## src/rtl/fifo_push_arbiter_pkg.sv

```systemverilog
// Shared definitions for the FIFO push arbiter: width helpers and the
// wrap-around index increment used by the round-robin rotation.
package fifo_arb_pkg;

  // Default configuration of the arbiter.
  localparam int unsigned N_REQ_DEF = 3;
  localparam int unsigned WIDTH_DEF = 8;
  localparam int unsigned BURST_DEF = 2;

  // Width of a producer index (at least one bit).
  function automatic int unsigned idx_w(input int unsigned n);
    return (n < 2) ? 1 : $clog2(n);
  endfunction

  // Width of the burst counter, able to hold the value 'burst'.
  function automatic int unsigned cnt_w(input int unsigned b);
    return (b < 1) ? 1 : $clog2(b + 1);
  endfunction

  localparam int unsigned IDX_W_DEF = idx_w(N_REQ_DEF);
  localparam int unsigned CNT_W_DEF = cnt_w(BURST_DEF);

  // Wrap-around increment: (idx + 1) mod n.
  function automatic int unsigned rr_next(input int unsigned idx, input int unsigned n);
    return (idx + 1 >= n) ? 0 : idx + 1;
  endfunction

endpackage

```

## src/rtl/fifo_push_arbiter_if.sv

```systemverilog
// Producer and FIFO-push signal bundle of the arbiter.
//
// Handshake: producer i offers data with req_valid[i]; the arbiter answers
// with req_ready[i] in the same cycle (combinationally). A transfer for i
// happens on the rising clock edge where req_valid[i] & req_ready[i] is 1,
// which is also the edge where push=1 writes write_data into the FIFO.
// At most one req_ready bit is set. fifo_full must come from a register.
interface fifo_push_arbiter_if #(
  parameter int unsigned N_REQ = 3,
  parameter int unsigned WIDTH = 8
);
  localparam int unsigned IDX_W = fifo_arb_pkg::idx_w(N_REQ);

  logic [N_REQ-1:0]       req_valid;
  logic [N_REQ*WIDTH-1:0] req_data;
  logic [N_REQ-1:0]       req_ready;
  logic                   fifo_full;
  logic                   push;
  logic [WIDTH-1:0]       write_data;
  logic [IDX_W-1:0]       grant_id;

  // Arbiter side.
  modport master (
    input  req_valid, req_data, fifo_full,
    output req_ready, push, write_data, grant_id
  );

  // Producers plus FIFO side.
  modport slave (
    output req_valid, req_data, fifo_full,
    input  req_ready, push, write_data, grant_id
  );
endinterface

```

## src/rtl/fifo_push_arbiter_rr_priority_pick.sv

```systemverilog
// Rotating first-one finder: the first set bit of vec scanning from start
// upwards and wrapping around.
module rr_priority_pick
  import fifo_arb_pkg::*;
#(
  parameter int unsigned N = 3,
  localparam int unsigned IW = idx_w(N)
) (
  input  logic [N-1:0]  vec,
  input  logic [IW-1:0] start,
  output logic          found,
  output logic [IW-1:0] idx
);

  int pos;

  // Walk N positions from start, keep the first valid one.
  always_comb begin
    found = 1'b0;
    idx   = '0;
    pos   = 0;
    for (int k = 0; k < int'(N); k++) begin
      pos = int'(start) + k;
      if (pos >= int'(N)) pos = pos - int'(N);
      if (!found && vec[pos[IW-1:0]]) begin
        found = 1'b1;
        idx   = pos[IW-1:0];
      end
    end
  end

endmodule

```

## src/rtl/fifo_push_arbiter.sv

```systemverilog
// Round-robin arbiter sharing one FIFO push port among n_req producers,
// with a burst limit on consecutive pushes by the same producer.
module fifo_push_arbiter
  import fifo_arb_pkg::*;
#(
  parameter int unsigned n_req = 3,
  parameter int unsigned width = 8,
  parameter int unsigned burst = 2,
  localparam int unsigned IDX_W = idx_w(n_req),
  localparam int unsigned CNT_W = cnt_w(burst)
) (
  input  logic               clk,
  input  logic               rst,
  fifo_push_arbiter_if.master bus,
  output logic [IDX_W-1:0]   dbg_owner_o,
  output logic [CNT_W-1:0]   dbg_cnt_o
);

  logic [IDX_W-1:0] owner_q, owner_d;
  logic [CNT_W-1:0] cnt_q, cnt_d;
  logic [IDX_W-1:0] start_idx;
  logic             keep_owner;
  logic             found;
  logic [IDX_W-1:0] pick_idx;
  logic             grant;

  logic [n_req-1:0] req_ready_d;
  logic [width-1:0] write_data_d;

  // Current owner keeps scan priority while still valid and under its burst limit.
  always_comb begin
    keep_owner = bus.req_valid[owner_q] && (cnt_q < CNT_W'(burst));
    start_idx  = keep_owner ? owner_q : IDX_W'(rr_next(32'(owner_q), n_req));
  end

  rr_priority_pick #(.N(n_req)) u_pick (
    .vec   (bus.req_valid),
    .start (start_idx),
    .found (found),
    .idx   (pick_idx)
  );

  // A grant needs a valid producer, room in the FIFO and reset released.
  assign grant = found && !bus.fifo_full && rst;

  // Output muxing; everything is zero when there is no grant.
  always_comb begin
    req_ready_d  = '0;
    write_data_d = '0;
    if (grant) begin
      for (int i = 0; i < int'(n_req); i++) begin
        if (pick_idx == IDX_W'(i)) begin
          req_ready_d[i] = 1'b1;
          write_data_d   = bus.req_data[i*width +: width];
        end
      end
    end
  end

  assign bus.req_ready  = req_ready_d;
  assign bus.push       = grant;
  assign bus.write_data = write_data_d;
  assign bus.grant_id   = grant ? pick_idx : '0;

  // Burst bookkeeping: continue the burst or hand the port to a new owner.
  always_comb begin
    owner_d = owner_q;
    cnt_d   = cnt_q;
    if (grant) begin
      if (keep_owner && (pick_idx == owner_q)) begin
        cnt_d = cnt_q + 1'b1;
      end else begin
        owner_d = pick_idx;
        cnt_d   = CNT_W'(1);
      end
    end
  end

  // State registers; reset makes the first scan start at producer 0.
  always_ff @(posedge clk or negedge rst) begin
    if (!rst) begin
      owner_q <= IDX_W'(n_req - 1);
      cnt_q   <= CNT_W'(burst);
    end else begin
      owner_q <= owner_d;
      cnt_q   <= cnt_d;
    end
  end

  assign dbg_owner_o = owner_q;
  assign dbg_cnt_o   = cnt_q;

endmodule
```

## src/flat_wrapper.sv

```systemverilog
// flat-port wrapper written by rule: the top's interface ports become plain ports
module fifo_push_arbiter_flat import fifo_arb_pkg::*;
#(
  parameter int unsigned n_req = 3,
  parameter int unsigned width = 8,
  parameter int unsigned burst = 2,
  localparam int unsigned IDX_W = idx_w(n_req),
  localparam int unsigned CNT_W = cnt_w(burst)
)
  (clk, rst, dbg_owner_o, dbg_cnt_o, bus_req_valid, bus_req_data, bus_fifo_full, bus_req_ready, bus_push, bus_write_data, bus_grant_id);
  fifo_push_arbiter_if bus_i ();
  input  logic clk;
  input  logic rst;
  output logic [IDX_W-1:0] dbg_owner_o;
  output logic [CNT_W-1:0] dbg_cnt_o;
  input wire logic [$bits(bus_i.req_valid)-1:0] bus_req_valid;
  input wire logic [$bits(bus_i.req_data)-1:0] bus_req_data;
  input wire logic [$bits(bus_i.fifo_full)-1:0] bus_fifo_full;
  output wire logic [$bits(bus_i.req_ready)-1:0] bus_req_ready;
  output wire logic [$bits(bus_i.push)-1:0] bus_push;
  output wire logic [$bits(bus_i.write_data)-1:0] bus_write_data;
  output wire logic [$bits(bus_i.grant_id)-1:0] bus_grant_id;
  assign bus_i.req_valid = bus_req_valid;
  assign bus_i.req_data = bus_req_data;
  assign bus_i.fifo_full = bus_fifo_full;
  assign bus_req_ready = bus_i.req_ready;
  assign bus_push = bus_i.push;
  assign bus_write_data = bus_i.write_data;
  assign bus_grant_id = bus_i.grant_id;
  fifo_push_arbiter #(.n_req(n_req), .width(width), .burst(burst)) u_core (.clk(clk), .rst(rst), .bus(bus_i), .dbg_owner_o(dbg_owner_o), .dbg_cnt_o(dbg_cnt_o));
endmodule
```

## config.mk

```make
export PLATFORM = asap7
export DESIGN_NAME = fifo_push_arbiter_flat
export DESIGN_NICKNAME = d
export VERILOG_FILES = /design/src/rtl/fifo_push_arbiter_pkg.sv /design/src/rtl/fifo_push_arbiter_if.sv /design/src/rtl/fifo_push_arbiter_rr_priority_pick.sv /design/src/rtl/fifo_push_arbiter.sv /design/src/flat_wrapper.sv
export SDC_FILE = /design/constraint.sdc
export NUM_CORES = 1
export LEC_CHECK = 0
export BUFFER_PORTS_ARGS = -buffer_cell BUFx2_ASAP7_75t_R
export CAP_MARGIN = 15
export CELL_PAD_IN_SITES_DETAIL_PLACEMENT = 0
export CELL_PAD_IN_SITES_GLOBAL_PLACEMENT = 1
export CORE_AREA = 0.8 0.8 6.3 6.5
export CORNER = TC
export CTS_CLUSTER_SIZE = 24
export DETAILED_ROUTE_END_ITERATION = 12
export DIE_AREA = 0 0 7.1 7.3
export GPL_ROUTABILITY_DRIVEN = 0
export PLACE_DENSITY_LB_ADDON = 0.1
export SLEW_MARGIN = 30
export SYNTH_ARGS = -nofsm -noshare
export SYNTH_HDL_FRONTEND = slang
export SYNTH_SLANG_ARGS = --single-unit
```

## constraint.sdc

```tcl
# times in ps, capacitances in fF
create_clock -name clk -period 550 [get_ports clk]
set_input_delay 27.5 -clock clk [delete_from_list [all_inputs] [get_ports clk]]
set_output_delay 27.5 -clock clk [all_outputs]
set_load 3 [all_outputs]
```

==> results of run 1 <==
==> where the power goes <==
group	switching [mW]	internal, mW	leakage [nW]
clock	0.00319	0.00547	0.205
combinational	0.0378	0.0327	8.94
sequential	0.00680	0.0150	0.721
total	0.0478	0.0532	9.87
==> cells by family (layout without fill, tap and decap cells) <==
logic type               Yosys count  after routing  share of synthesized area
flip-flops                         4              4                      0.163
adder cells (fa/ha/maj)            1              1                     0.0141
other                              1              4                    0.00470
buffers and inverters             23             67                      0.176
AND/OR/NAND/NOR                   21             21                      0.273
AO/OA/AOI/OAI                     30             30                      0.370
==> flip-flops by register name, summed over array words and instances (netlist names) <==
name and flops:
u_core.dbg_owner_o 2, u_core.dbg_cnt_o 2
==> path summary, 6_finish.rpt <==
kind,from,endpoint,slack [ps],depth (start not counted)
worst max-delay path,u_core.dbg_owner_o[0],bus_write_data[5],207,6
worst min-delay path,rst,u_core.dbg_owner_o[0],2,2
worst max register to register,u_core.dbg_owner_o[0],u_core.dbg_owner_o[1],284,5
worst min register to register,u_core.dbg_cnt_o[0],u_core.dbg_cnt_o[0],59,1
max in group asynchronous,rst,u_core.dbg_owner_o[1],522,2
min in group clk,u_core.dbg_cnt_o[0],u_core.dbg_cnt_o[0],59,1
==> worst register-to-register path: stages, from the launching register on <==
cell and delay, ps:
DFFASRHQNx1 83, MAJx2 44, NOR2x1 10, OA21x2 56
OR3x1 33, OA21x2 22
==> synthesized netlist by cell type (all sizes together) <==
cell type and count:
TIEHI 1, OA211 2, OR3 3, AO21 6
NOR2 4, AO22 9, OA21 10, NAND2 1
INV 16, NOR3 8, AND3 2, AND2 3
MAJ 1, BUF 7, AOI21 1, AO31 1
DFFASRHQN 4, AO32 1
==> area by class of cell <==
| cell class | count | share of cell area |
|---|---|---|
| inverter | 16 | 0.0531 |
| tie | 4 | 0.0130 |
| tap | 42 | 0.0910 |
| timing repair buffer | 48 | 0.260 |
| multi-input combinational | 52 | 0.454 |
| clock buffer | 3 | 0.0163 |
| sequential | 4 | 0.113 |
==> routing by layer <==
| metal | track usage | part of all wire | vias to the layer above |
|---|---|---|---|
| M2 | 0.104 | 0.37 | 402 |
| M7 | 0 | 0 | - |
| M5 | 0.0233 | 0.058 | 0 |
| M3 | 0.104 | 0.43 | 59 |
| M4 | 0.0237 | 0.12 | 23 |
| M6 | 0 | 0 | 0 |
| M1 | - | - | 364 |
==> through the flow <==
stage | hold WS, ps | utilization | power (mW) | area, µm² | cells
finish | 1.75 | 0.435 | 0.101 | 13.5 | 169
global route | 0.896 | 0.435 | 0.107 | 13.5 | 169
CTS | 1.67 | 0.435 | 0.102 | 13.5 | 169
detailed placement | 23.6 | 0.426 | 0.0932 | 13.2 | 165
global placement | 23.5 | 0.426 | 0.0928 | 13.2 | 165
floorplan | 0.832 | - | 0.0872 | 9.43 | 83
==> what timing repair did <==
| action | 4_1_cts | 5_1_grt |
|---|---|---|
| hold buffers | 1 | 0 |
| setup endpoints to repair | 0 | 0 |
| hold endpoints to repair | 4 | 0 |
==> report_table.html, run 1 <==
<table>
<tr><th>Metric</th><th>Value</th></tr>
<tr><th colspan="2">Status</th></tr>
<tr><td>Run status</td><td>finished, final reports clean</td></tr>
<tr><th colspan="2">Cells and area</th></tr>
<tr><td>Most frequent cells in the layout</td><td>BUFx2, INVx1, OA21x2, AO22x1, NOR3x1</td></tr>
<tr><td>Area growth from synthesis to layout</td><td>44.7%</td></tr>
<tr><td>Combined flip-flop and latch cell area</td><td>1.52 µm²</td></tr>
<tr><td>Most common library cell in the layout ignoring fill and taps</td><td>BUFx2</td></tr>
<tr><td>Share of final-layout standard cells stronger than drive strength 1</td><td>0.567</td></tr>
<tr><td>Diode count</td><td>0</td></tr>
<tr><td>Count of fill cells added during filler insertion</td><td>172</td></tr>
<tr><td>NumNets Final</td><td>159</td></tr>
<tr><td>Multi-input logic area</td><td>6.11 µm²</td></tr>
<tr><th colspan="2">Die</th></tr>
<tr><td>FP Rows</td><td>21</td></tr>
<tr><td>Die Ht</td><td>7.30 µm</td></tr>
<tr><td>Width of the chip</td><td>7.10 µm</td></tr>
<tr><td>Starting density of the core</td><td>0.301</td></tr>
<tr><td>Count of pins on the block boundary</td><td>48</td></tr>
<tr><td>Core ar.</td><td>30.9 µm²</td></tr>
<tr><td>Total die area</td><td>51.8 µm²</td></tr>
<tr><th colspan="2">Synthesis</th></tr>
<tr><td>Count of cell types in the netlist</td><td>23</td></tr>
<tr><td>Post-synthesis sequential area ratio</td><td>0.163</td></tr>
<tr><td>Number of instances in the synthesized netlist</td><td>80</td></tr>
<tr><td>Share of the synthesized area in the top cell type</td><td>0.163</td></tr>
<tr><td>Largest area contributor in the netlist</td><td>DFFASRHQNx1</td></tr>
<tr><td>Cell area after synthesis</td><td>9.30 µm²</td></tr>
<tr><td>Per-instance average area after synthesis</td><td>0.116 µm²</td></tr>
<tr><td>Ranking of synthesized cells by area</td><td>DFFASRHQNx1, NOR3x1, AO22x1</td></tr>
<tr><td>Yosys Warn Count</td><td>1</td></tr>
<tr><td>Post-synthesis sequential element count</td><td>4</td></tr>
<tr><th colspan="2">Worst hold path</th></tr>
<tr><td>Type of the worst min-delay path</td><td>input port to asynchronous set/reset pin</td></tr>
<tr><th colspan="2">Placed design</th></tr>
<tr><td>DP Worst Slack</td><td>244 ps</td></tr>
<tr><td>IO Port Bufs</td><td>47</td></tr>
<tr><td>Post-detailed-placement half-perimeter wirelength</td><td>175 µm</td></tr>
<tr><th colspan="2">Clocking</th></tr>
<tr><td>Number of H-tree branching levels</td><td>1</td></tr>
<tr><td>Count of buffers added by post-CTS timing repair for setup</td><td>0</td></tr>
<tr><td>CTS tree</td><td>built</td></tr>
<tr><td>Bufs on Longest Clock Path</td><td>2</td></tr>
<tr><td>Worst-skew pair later-pin latency</td><td>34 ps</td></tr>
<tr><td>Number of gates resized after cts</td><td>0</td></tr>
<tr><td>Clock tree root buffer cell</td><td>BUFx2</td></tr>
<tr><td>Register clock-pin slew on the reported worst setup and hold paths</td><td>9 ps</td></tr>
<tr><td>Clock sink count</td><td>4</td></tr>
<tr><td>CTS buffer count</td><td>3</td></tr>
<tr><th colspan="2">Routing</th></tr>
<tr><td>Vias per std cell</td><td>5.02</td></tr>
<tr><td>M4 wire length</td><td>25 µm</td></tr>
<tr><td>M3 wire len</td><td>90 µm</td></tr>
<tr><td>Detail Route Antenna Nets</td><td>0</td></tr>
<tr><td>Drt pass-1 iters</td><td>2</td></tr>
<tr><td>Average wire per standard cell</td><td>1.22 µm</td></tr>
<tr><td>Via count</td><td>848</td></tr>
<tr><td>DRT M2 WL</td><td>77 µm</td></tr>
<tr><td>Total wirelength of the detailed-routed design</td><td>207 µm</td></tr>
<tr><td>Drt drc</td><td>0</td></tr>
<tr><td>Initial detailed-routing violation count</td><td>14</td></tr>
<tr><th colspan="2">Setup path</th></tr>
<tr><td>Buffers plus inverters on the worst setup path</td><td>1</td></tr>
<tr><td>Cells along the critical path</td><td>MAJx2, NOR2x1, OA21x2, AO22x1, OA21x2, BUFx2</td></tr>
<tr><td>Crit path kind</td><td>flop to primary output</td></tr>
<tr><td>Top Family by Delay on Critical Path</td><td>compound AO/OA/AOI/OAI gates</td></tr>
<tr><td>Worst setup SP type</td><td>flop</td></tr>
<tr><td>WP data arrival</td><td>316 ps</td></tr>
<tr><td>Most numerous cell on the critical path</td><td>OA21x2</td></tr>
<tr><td>Capturing element type of the critical path</td><td>primary output</td></tr>
<tr><td>Highest fanout seen on the critical path</td><td>19</td></tr>
<tr><td>Largest stage delay on the critical path</td><td>83 ps</td></tr>
<tr><td>Standard cell with the maximum stage delay on the critical path</td><td>DFFASRHQNx1</td></tr>
<tr><td>Required time of the critical path</td><td>523 ps</td></tr>
<tr><th colspan="2">Power and ir drop</th></tr>
<tr><td>Power density normalized to cell area</td><td>7500 nW/µm²</td></tr>
<tr><td>Static leakage power</td><td>9.87 nW</td></tr>
<tr><td>Worst VDD drop</td><td>2.52 mV</td></tr>
<tr><th colspan="2">Flow run</th></tr>
<tr><td>Max-cap check violation count</td><td>0</td></tr>
<tr><th colspan="2">Global route</th></tr>
<tr><td>Vias in the first global route</td><td>898</td></tr>
<tr><td>Maximum number of pins on one net before global-route repair</td><td>20</td></tr>
<tr><td>Overflow after GRT</td><td>0</td></tr>
<tr><td>Total track usage</td><td>0.0521</td></tr>
<tr><td>First-pass GRT wire length</td><td>353 µm</td></tr>
<tr><th colspan="2">Timing</th></tr>
<tr><td>Maximum clock frequency</td><td>2910 MHz</td></tr>
<tr><td>Total negative slack</td><td>0 ps</td></tr>
<tr><td>Minimum period implied by the final worst setup slack</td><td>343 ps</td></tr>
<tr><td>Number of pins exceeding their max-slew limit in the final report</td><td>0</td></tr>
<tr><td>Final worst slack</td><td>207 ps</td></tr>
<tr><td>Total of endpoints with negative setup slack in the final report</td><td>0</td></tr>
<tr><td>Period utilisation layout</td><td>0.624</td></tr>
<tr><td>Count of endpoints failing hold in the final timing report</td><td>0</td></tr>
<tr><td>Transition time of the tightest slew-check pin</td><td>89.9 ps</td></tr>
<tr><td>RSZ-0062 raised after global routing</td><td>false</td></tr>
<tr><td>Post-Route Skew</td><td>1.27 ps</td></tr>
<tr><td>Max-Slew Margin vs Limit</td><td>0.719</td></tr>
</table>
(Power assumes the default switching activity.)
==> run 2: changes to the inputs <==
Settings changed: CORE_AREA 0.8 0.8 6.3 6.5 to 0.8 0.8 6.5 6.7, DIE_AREA 0 0 7.1 7.3 to 0 0 7.3 7.5.
Clock period 550 ps to 340 ps, I/O delays scaled along.
==> run 2 against run 1 <==
Via count increased by 9.2%. Non-clock buffer count grew 2. First-iteration DRC count increased by 79%. Highest routed layer unchanged. Total power is 66% higher. Final cell count rose by 1.8%. Clock skew barely moved. Core utilization is 0.84 points lower. Clock power grew 63%.
==> report_table.html, run 2 (synthesis results as in run 1) <==
<table>
<tr><th>Metric</th><th>Value</th></tr>
<tr><th colspan="2">Clocking</th></tr>
<tr><td>CTS buffer count</td><td>3 (unchanged)</td></tr>
<tr><td>Bufs on Longest Clock Path</td><td>2 (unchanged)</td></tr>
<tr><td>Register clock-pin slew on the reported worst setup and hold paths</td><td>10 ps (about the same)</td></tr>
<tr><td>Worst-skew pair later-pin latency</td><td>34 ps (about the same)</td></tr>
<tr><td>Clock sink count</td><td>4 (unchanged)</td></tr>
<tr><td>CTS tree</td><td>built</td></tr>
<tr><td>Clock tree root buffer cell</td><td>BUFx2</td></tr>
<tr><td>Number of gates resized after cts</td><td>0 (unchanged)</td></tr>
<tr><td>Number of H-tree branching levels</td><td>1 (unchanged)</td></tr>
<tr><th colspan="2">Routing</th></tr>
<tr><td>M3 wire len</td><td>102 µm (+13%)</td></tr>
<tr><td>Total wirelength of the detailed-routed design</td><td>232 µm (+12%)</td></tr>
<tr><td>Via count</td><td>926 (+9.2%)</td></tr>
<tr><td>DRT M2 WL</td><td>75 µm (-2.6%)</td></tr>
<tr><td>Average wire per standard cell</td><td>1.35 µm (+10%)</td></tr>
<tr><td>Vias per std cell</td><td>5.38 (+7.3%)</td></tr>
<tr><td>M4 wire length</td><td>27 µm (+8.0%)</td></tr>
<tr><td>Detail Route Antenna Nets</td><td>0 (unchanged)</td></tr>
<tr><td>Initial detailed-routing violation count</td><td>25 (+11)</td></tr>
<tr><td>Drt pass-1 iters</td><td>2 (unchanged)</td></tr>
<tr><td>Drt drc</td><td>0 (unchanged)</td></tr>
<tr><th colspan="2">Cells and area</th></tr>
<tr><td>Diode count</td><td>0 (unchanged)</td></tr>
<tr><td>Most frequent cells in the layout</td><td>BUFx2, INVx1, OA21x2, AO22x1, NOR3x1</td></tr>
<tr><td>Final Util</td><td>0.427 (-0.00842)</td></tr>
<tr><td>Most common library cell in the layout ignoring fill and taps</td><td>BUFx2</td></tr>
<tr><td>NumNets Final</td><td>162 (+1.9%)</td></tr>
<tr><td>Area growth from synthesis to layout</td><td>47.5%</td></tr>
<tr><td>Share of final-layout standard cells stronger than drive strength 1</td><td>0.577 (+0.00999)</td></tr>
<tr><th colspan="2">Power and ir drop</th></tr>
<tr><td>Power density normalized to cell area</td><td>12200 nW/µm² (+63%)</td></tr>
<tr><td>Combinational Power Share</td><td>0.708 (+0.010)</td></tr>
<tr><td>Worst VDD drop</td><td>6.27 mV (+150%)</td></tr>
<tr><td>Switching Share</td><td>0.473 (-0.000488)</td></tr>
<tr><td>Total power draw</td><td>0.168 mW (+66%)</td></tr>
<tr><td>Clock power share</td><td>0.084 (-0.002)</td></tr>
<tr><td>Internal</td><td>0.0885 mW (+66%)</td></tr>
<tr><td>Sequential share of power</td><td>0.208 (-0.008)</td></tr>
<tr><td>Static leakage power</td><td>10.2 nW (+3.1%)</td></tr>
<tr><td>Net switching component of the power</td><td>0.0795 mW (+66%)</td></tr>
<tr><th colspan="2">Timing</th></tr>
<tr><td>RSZ-0062 raised after global routing</td><td>false</td></tr>
<tr><td>Maximum clock frequency</td><td>3050 MHz</td></tr>
<tr><td>Worst hold slack across all endpoints</td><td>9.35 ps (+7.61 ps)</td></tr>
<tr><td>Minimum period implied by the final worst setup slack</td><td>327 ps</td></tr>
<tr><td>Total of endpoints with negative setup slack in the final report</td><td>0 (unchanged)</td></tr>
<tr><td>Period utilisation layout</td><td>0.963</td></tr>
<tr><td>Number of pins exceeding their max-slew limit in the final report</td><td>0 (unchanged)</td></tr>
<tr><td>Count of endpoints failing hold in the final timing report</td><td>0 (unchanged)</td></tr>
<tr><td>Post-Route Skew</td><td>1.31 ps (+0.0415 ps)</td></tr>
<tr><td>Max-Slew Margin vs Limit</td><td>0.729 (+0.00983)</td></tr>
<tr><td>Total negative slack</td><td>0 ps (unchanged)</td></tr>
<tr><td>Transition time of the tightest slew-check pin</td><td>86.8 ps (-3.15 ps)</td></tr>
<tr><th colspan="2">Die</th></tr>
<tr><td>Core ar.</td><td>32.1 µm² (+4.0%)</td></tr>
<tr><td>Die Ht</td><td>7.50 µm (+2.7%)</td></tr>
<tr><td>Starting density of the core</td><td>0.289 (-0.0115)</td></tr>
<tr><td>Count of pins on the block boundary</td><td>48 (unchanged)</td></tr>
<tr><td>Total die area</td><td>54.8 µm² (+5.6%)</td></tr>
<tr><td>Width of the chip</td><td>7.30 µm (+2.8%)</td></tr>
<tr><td>FP Rows</td><td>21 (unchanged)</td></tr>
<tr><th colspan="2">Global route</th></tr>
<tr><td>First-pass GRT wire length</td><td>345 µm (-2.3%)</td></tr>
<tr><td>Total track usage</td><td>0.0488 (-0.00327)</td></tr>
<tr><td>Maximum number of pins on one net before global-route repair</td><td>20 (unchanged)</td></tr>
<tr><td>Overflow after GRT</td><td>0 (unchanged)</td></tr>
<tr><td>Vias in the first global route</td><td>921 (+2.6%)</td></tr>
<tr><th colspan="2">Placed design</th></tr>
<tr><td>Post-detailed-placement half-perimeter wirelength</td><td>183 µm (+4.9%)</td></tr>
<tr><td>IO Port Bufs</td><td>47 (unchanged)</td></tr>
<tr><th colspan="2">Setup path</th></tr>
<tr><td>Required time of the critical path</td><td>323 ps (-199 ps)</td></tr>
<tr><td>Cells along the critical path</td><td>AND2x2, AO22x2, NOR2x2, NOR3x1, OA21x2, BUFx2</td></tr>
<tr><td>WP data arrival</td><td>310 ps (-5 ps)</td></tr>
<tr><td>Worst setup SP type</td><td>flop</td></tr>
<tr><td>FF-to-FF setup slack</td><td>74 ps (-210 ps)</td></tr>
<tr><td>Highest fanout seen on the critical path</td><td>18 (-1)</td></tr>
<tr><td>Worst r2r dst</td><td>u_core.dbg_owner_o[1]</td></tr>
<tr><td>Depth of the worst register-to-register path</td><td>6 (+1)</td></tr>
<tr><td>Crit path kind</td><td>flop to primary output</td></tr>
<tr><td>Capturing element type of the critical path</td><td>primary output</td></tr>
<tr><td>Reg-to-reg startpoint</td><td>u_core.dbg_owner_o[0]</td></tr>
<tr><td>Standard cell with the maximum stage delay on the critical path</td><td>DFFASRHQNx1</td></tr>
<tr><td>Largest stage delay on the critical path</td><td>82 ps (about the same)</td></tr>
<tr><th colspan="2">Status</th></tr>
<tr><td>Run status</td><td>finished, final reports clean</td></tr>
<tr><th colspan="2">Worst hold path</th></tr>
<tr><td>Type of the worst min-delay path</td><td>input port to asynchronous set/reset pin</td></tr>
<tr><th colspan="2">Flow run</th></tr>
<tr><td>Max-cap check violation count</td><td>0 (unchanged)</td></tr>
</table>
run 2: changes by cell type in the layout (fill, tap and decap cells not counted):
cell,previous run,this run
OA21x2,10,11
BUFx2,51,52
BUFx3,0,1
run 2: how the worst max path moves through the flow:
| stage | startpoint | slack [ps] | to |
|---|---|---|---|
| 2_1_floorplan | u_core.dbg_cnt_o[1] | 85 | bus_req_ready[2] |
| 3_3_place_gp | u_core.dbg_owner_o[0] | 45 | bus_write_data[3] |
| 3_5_place_dp | u_core.dbg_owner_o[0] | 45 | bus_write_data[3] |
| 4_1_cts | u_core.dbg_owner_o[0] | 7 | bus_write_data[3] |
| 5_1_grt | u_core.dbg_cnt_o[1] | 2 | bus_write_data[1] |
| 6_report | u_core.dbg_owner_o[0] | 13 | bus_write_data[5] |
run 2: stage by stage:
step	area [µm²]	worst slack (ps)	instances
global route	13.7	2.46	172
global placement	13.2	45.4	165
CTS	13.5	6.78	170
detailed placement	13.2	45.0	165
floorplan	9.43	84.6	83
finish	13.7	12.6	172
run 2: what timing repair did:
item,CTS,global route
setup buffers,0,1
hold endpoints to repair,4,0
hold buffers,2,0
endpoints found under the setup margin,0,7
run 2: worst max-delay path, delay by kind of cell, from the launching register on:
| kind | cells | cell delay [ps] |
|---|---|---|
| AND/OR/NAND/NOR | 3 | 106 |
| AO/OA/AOI/OAI | 2 | 60 |
| flip-flops | 1 | 82 |
| buffers and inverters | 1 | 23 |
run 2: layer usage:
metal,global-route usage,vias up,share of wire
M1,-,372,-
M2,0.0888,456,0.32
M3,0.0909,69,0.44
M4,0.0279,29,0.12
M7,0,-,0
M5,0.0345,0,0.11
M6,0,0,0
run 2: area by class of cell:
class	count	area, µm²
clock buffers	3	0.219
tie cells	4	0.175
flip-flops and latches	4	1.52
repair buffers	50	3.66
well taps	42	1.22
fillers	194	18.4
multi-input cells	53	6.21
inverters	16	0.714
run 2: power groups by stage:
| stage | clock [mW] | combinational, mW | sequential [mW] |
|---|---|---|---|
| final | 0.0141 | 0.119 | 0.0350 |
| after global routing | 0.0152 | 0.125 | 0.0357 |
| after CTS | 0.0142 | 0.116 | 0.0351 |
| after detailed placement | 0 | 0.115 | 0.0352 |
| after global placement | 0 | 0.115 | 0.0353 |
| after floorplan | 0 | 0.110 | 0.0311 |
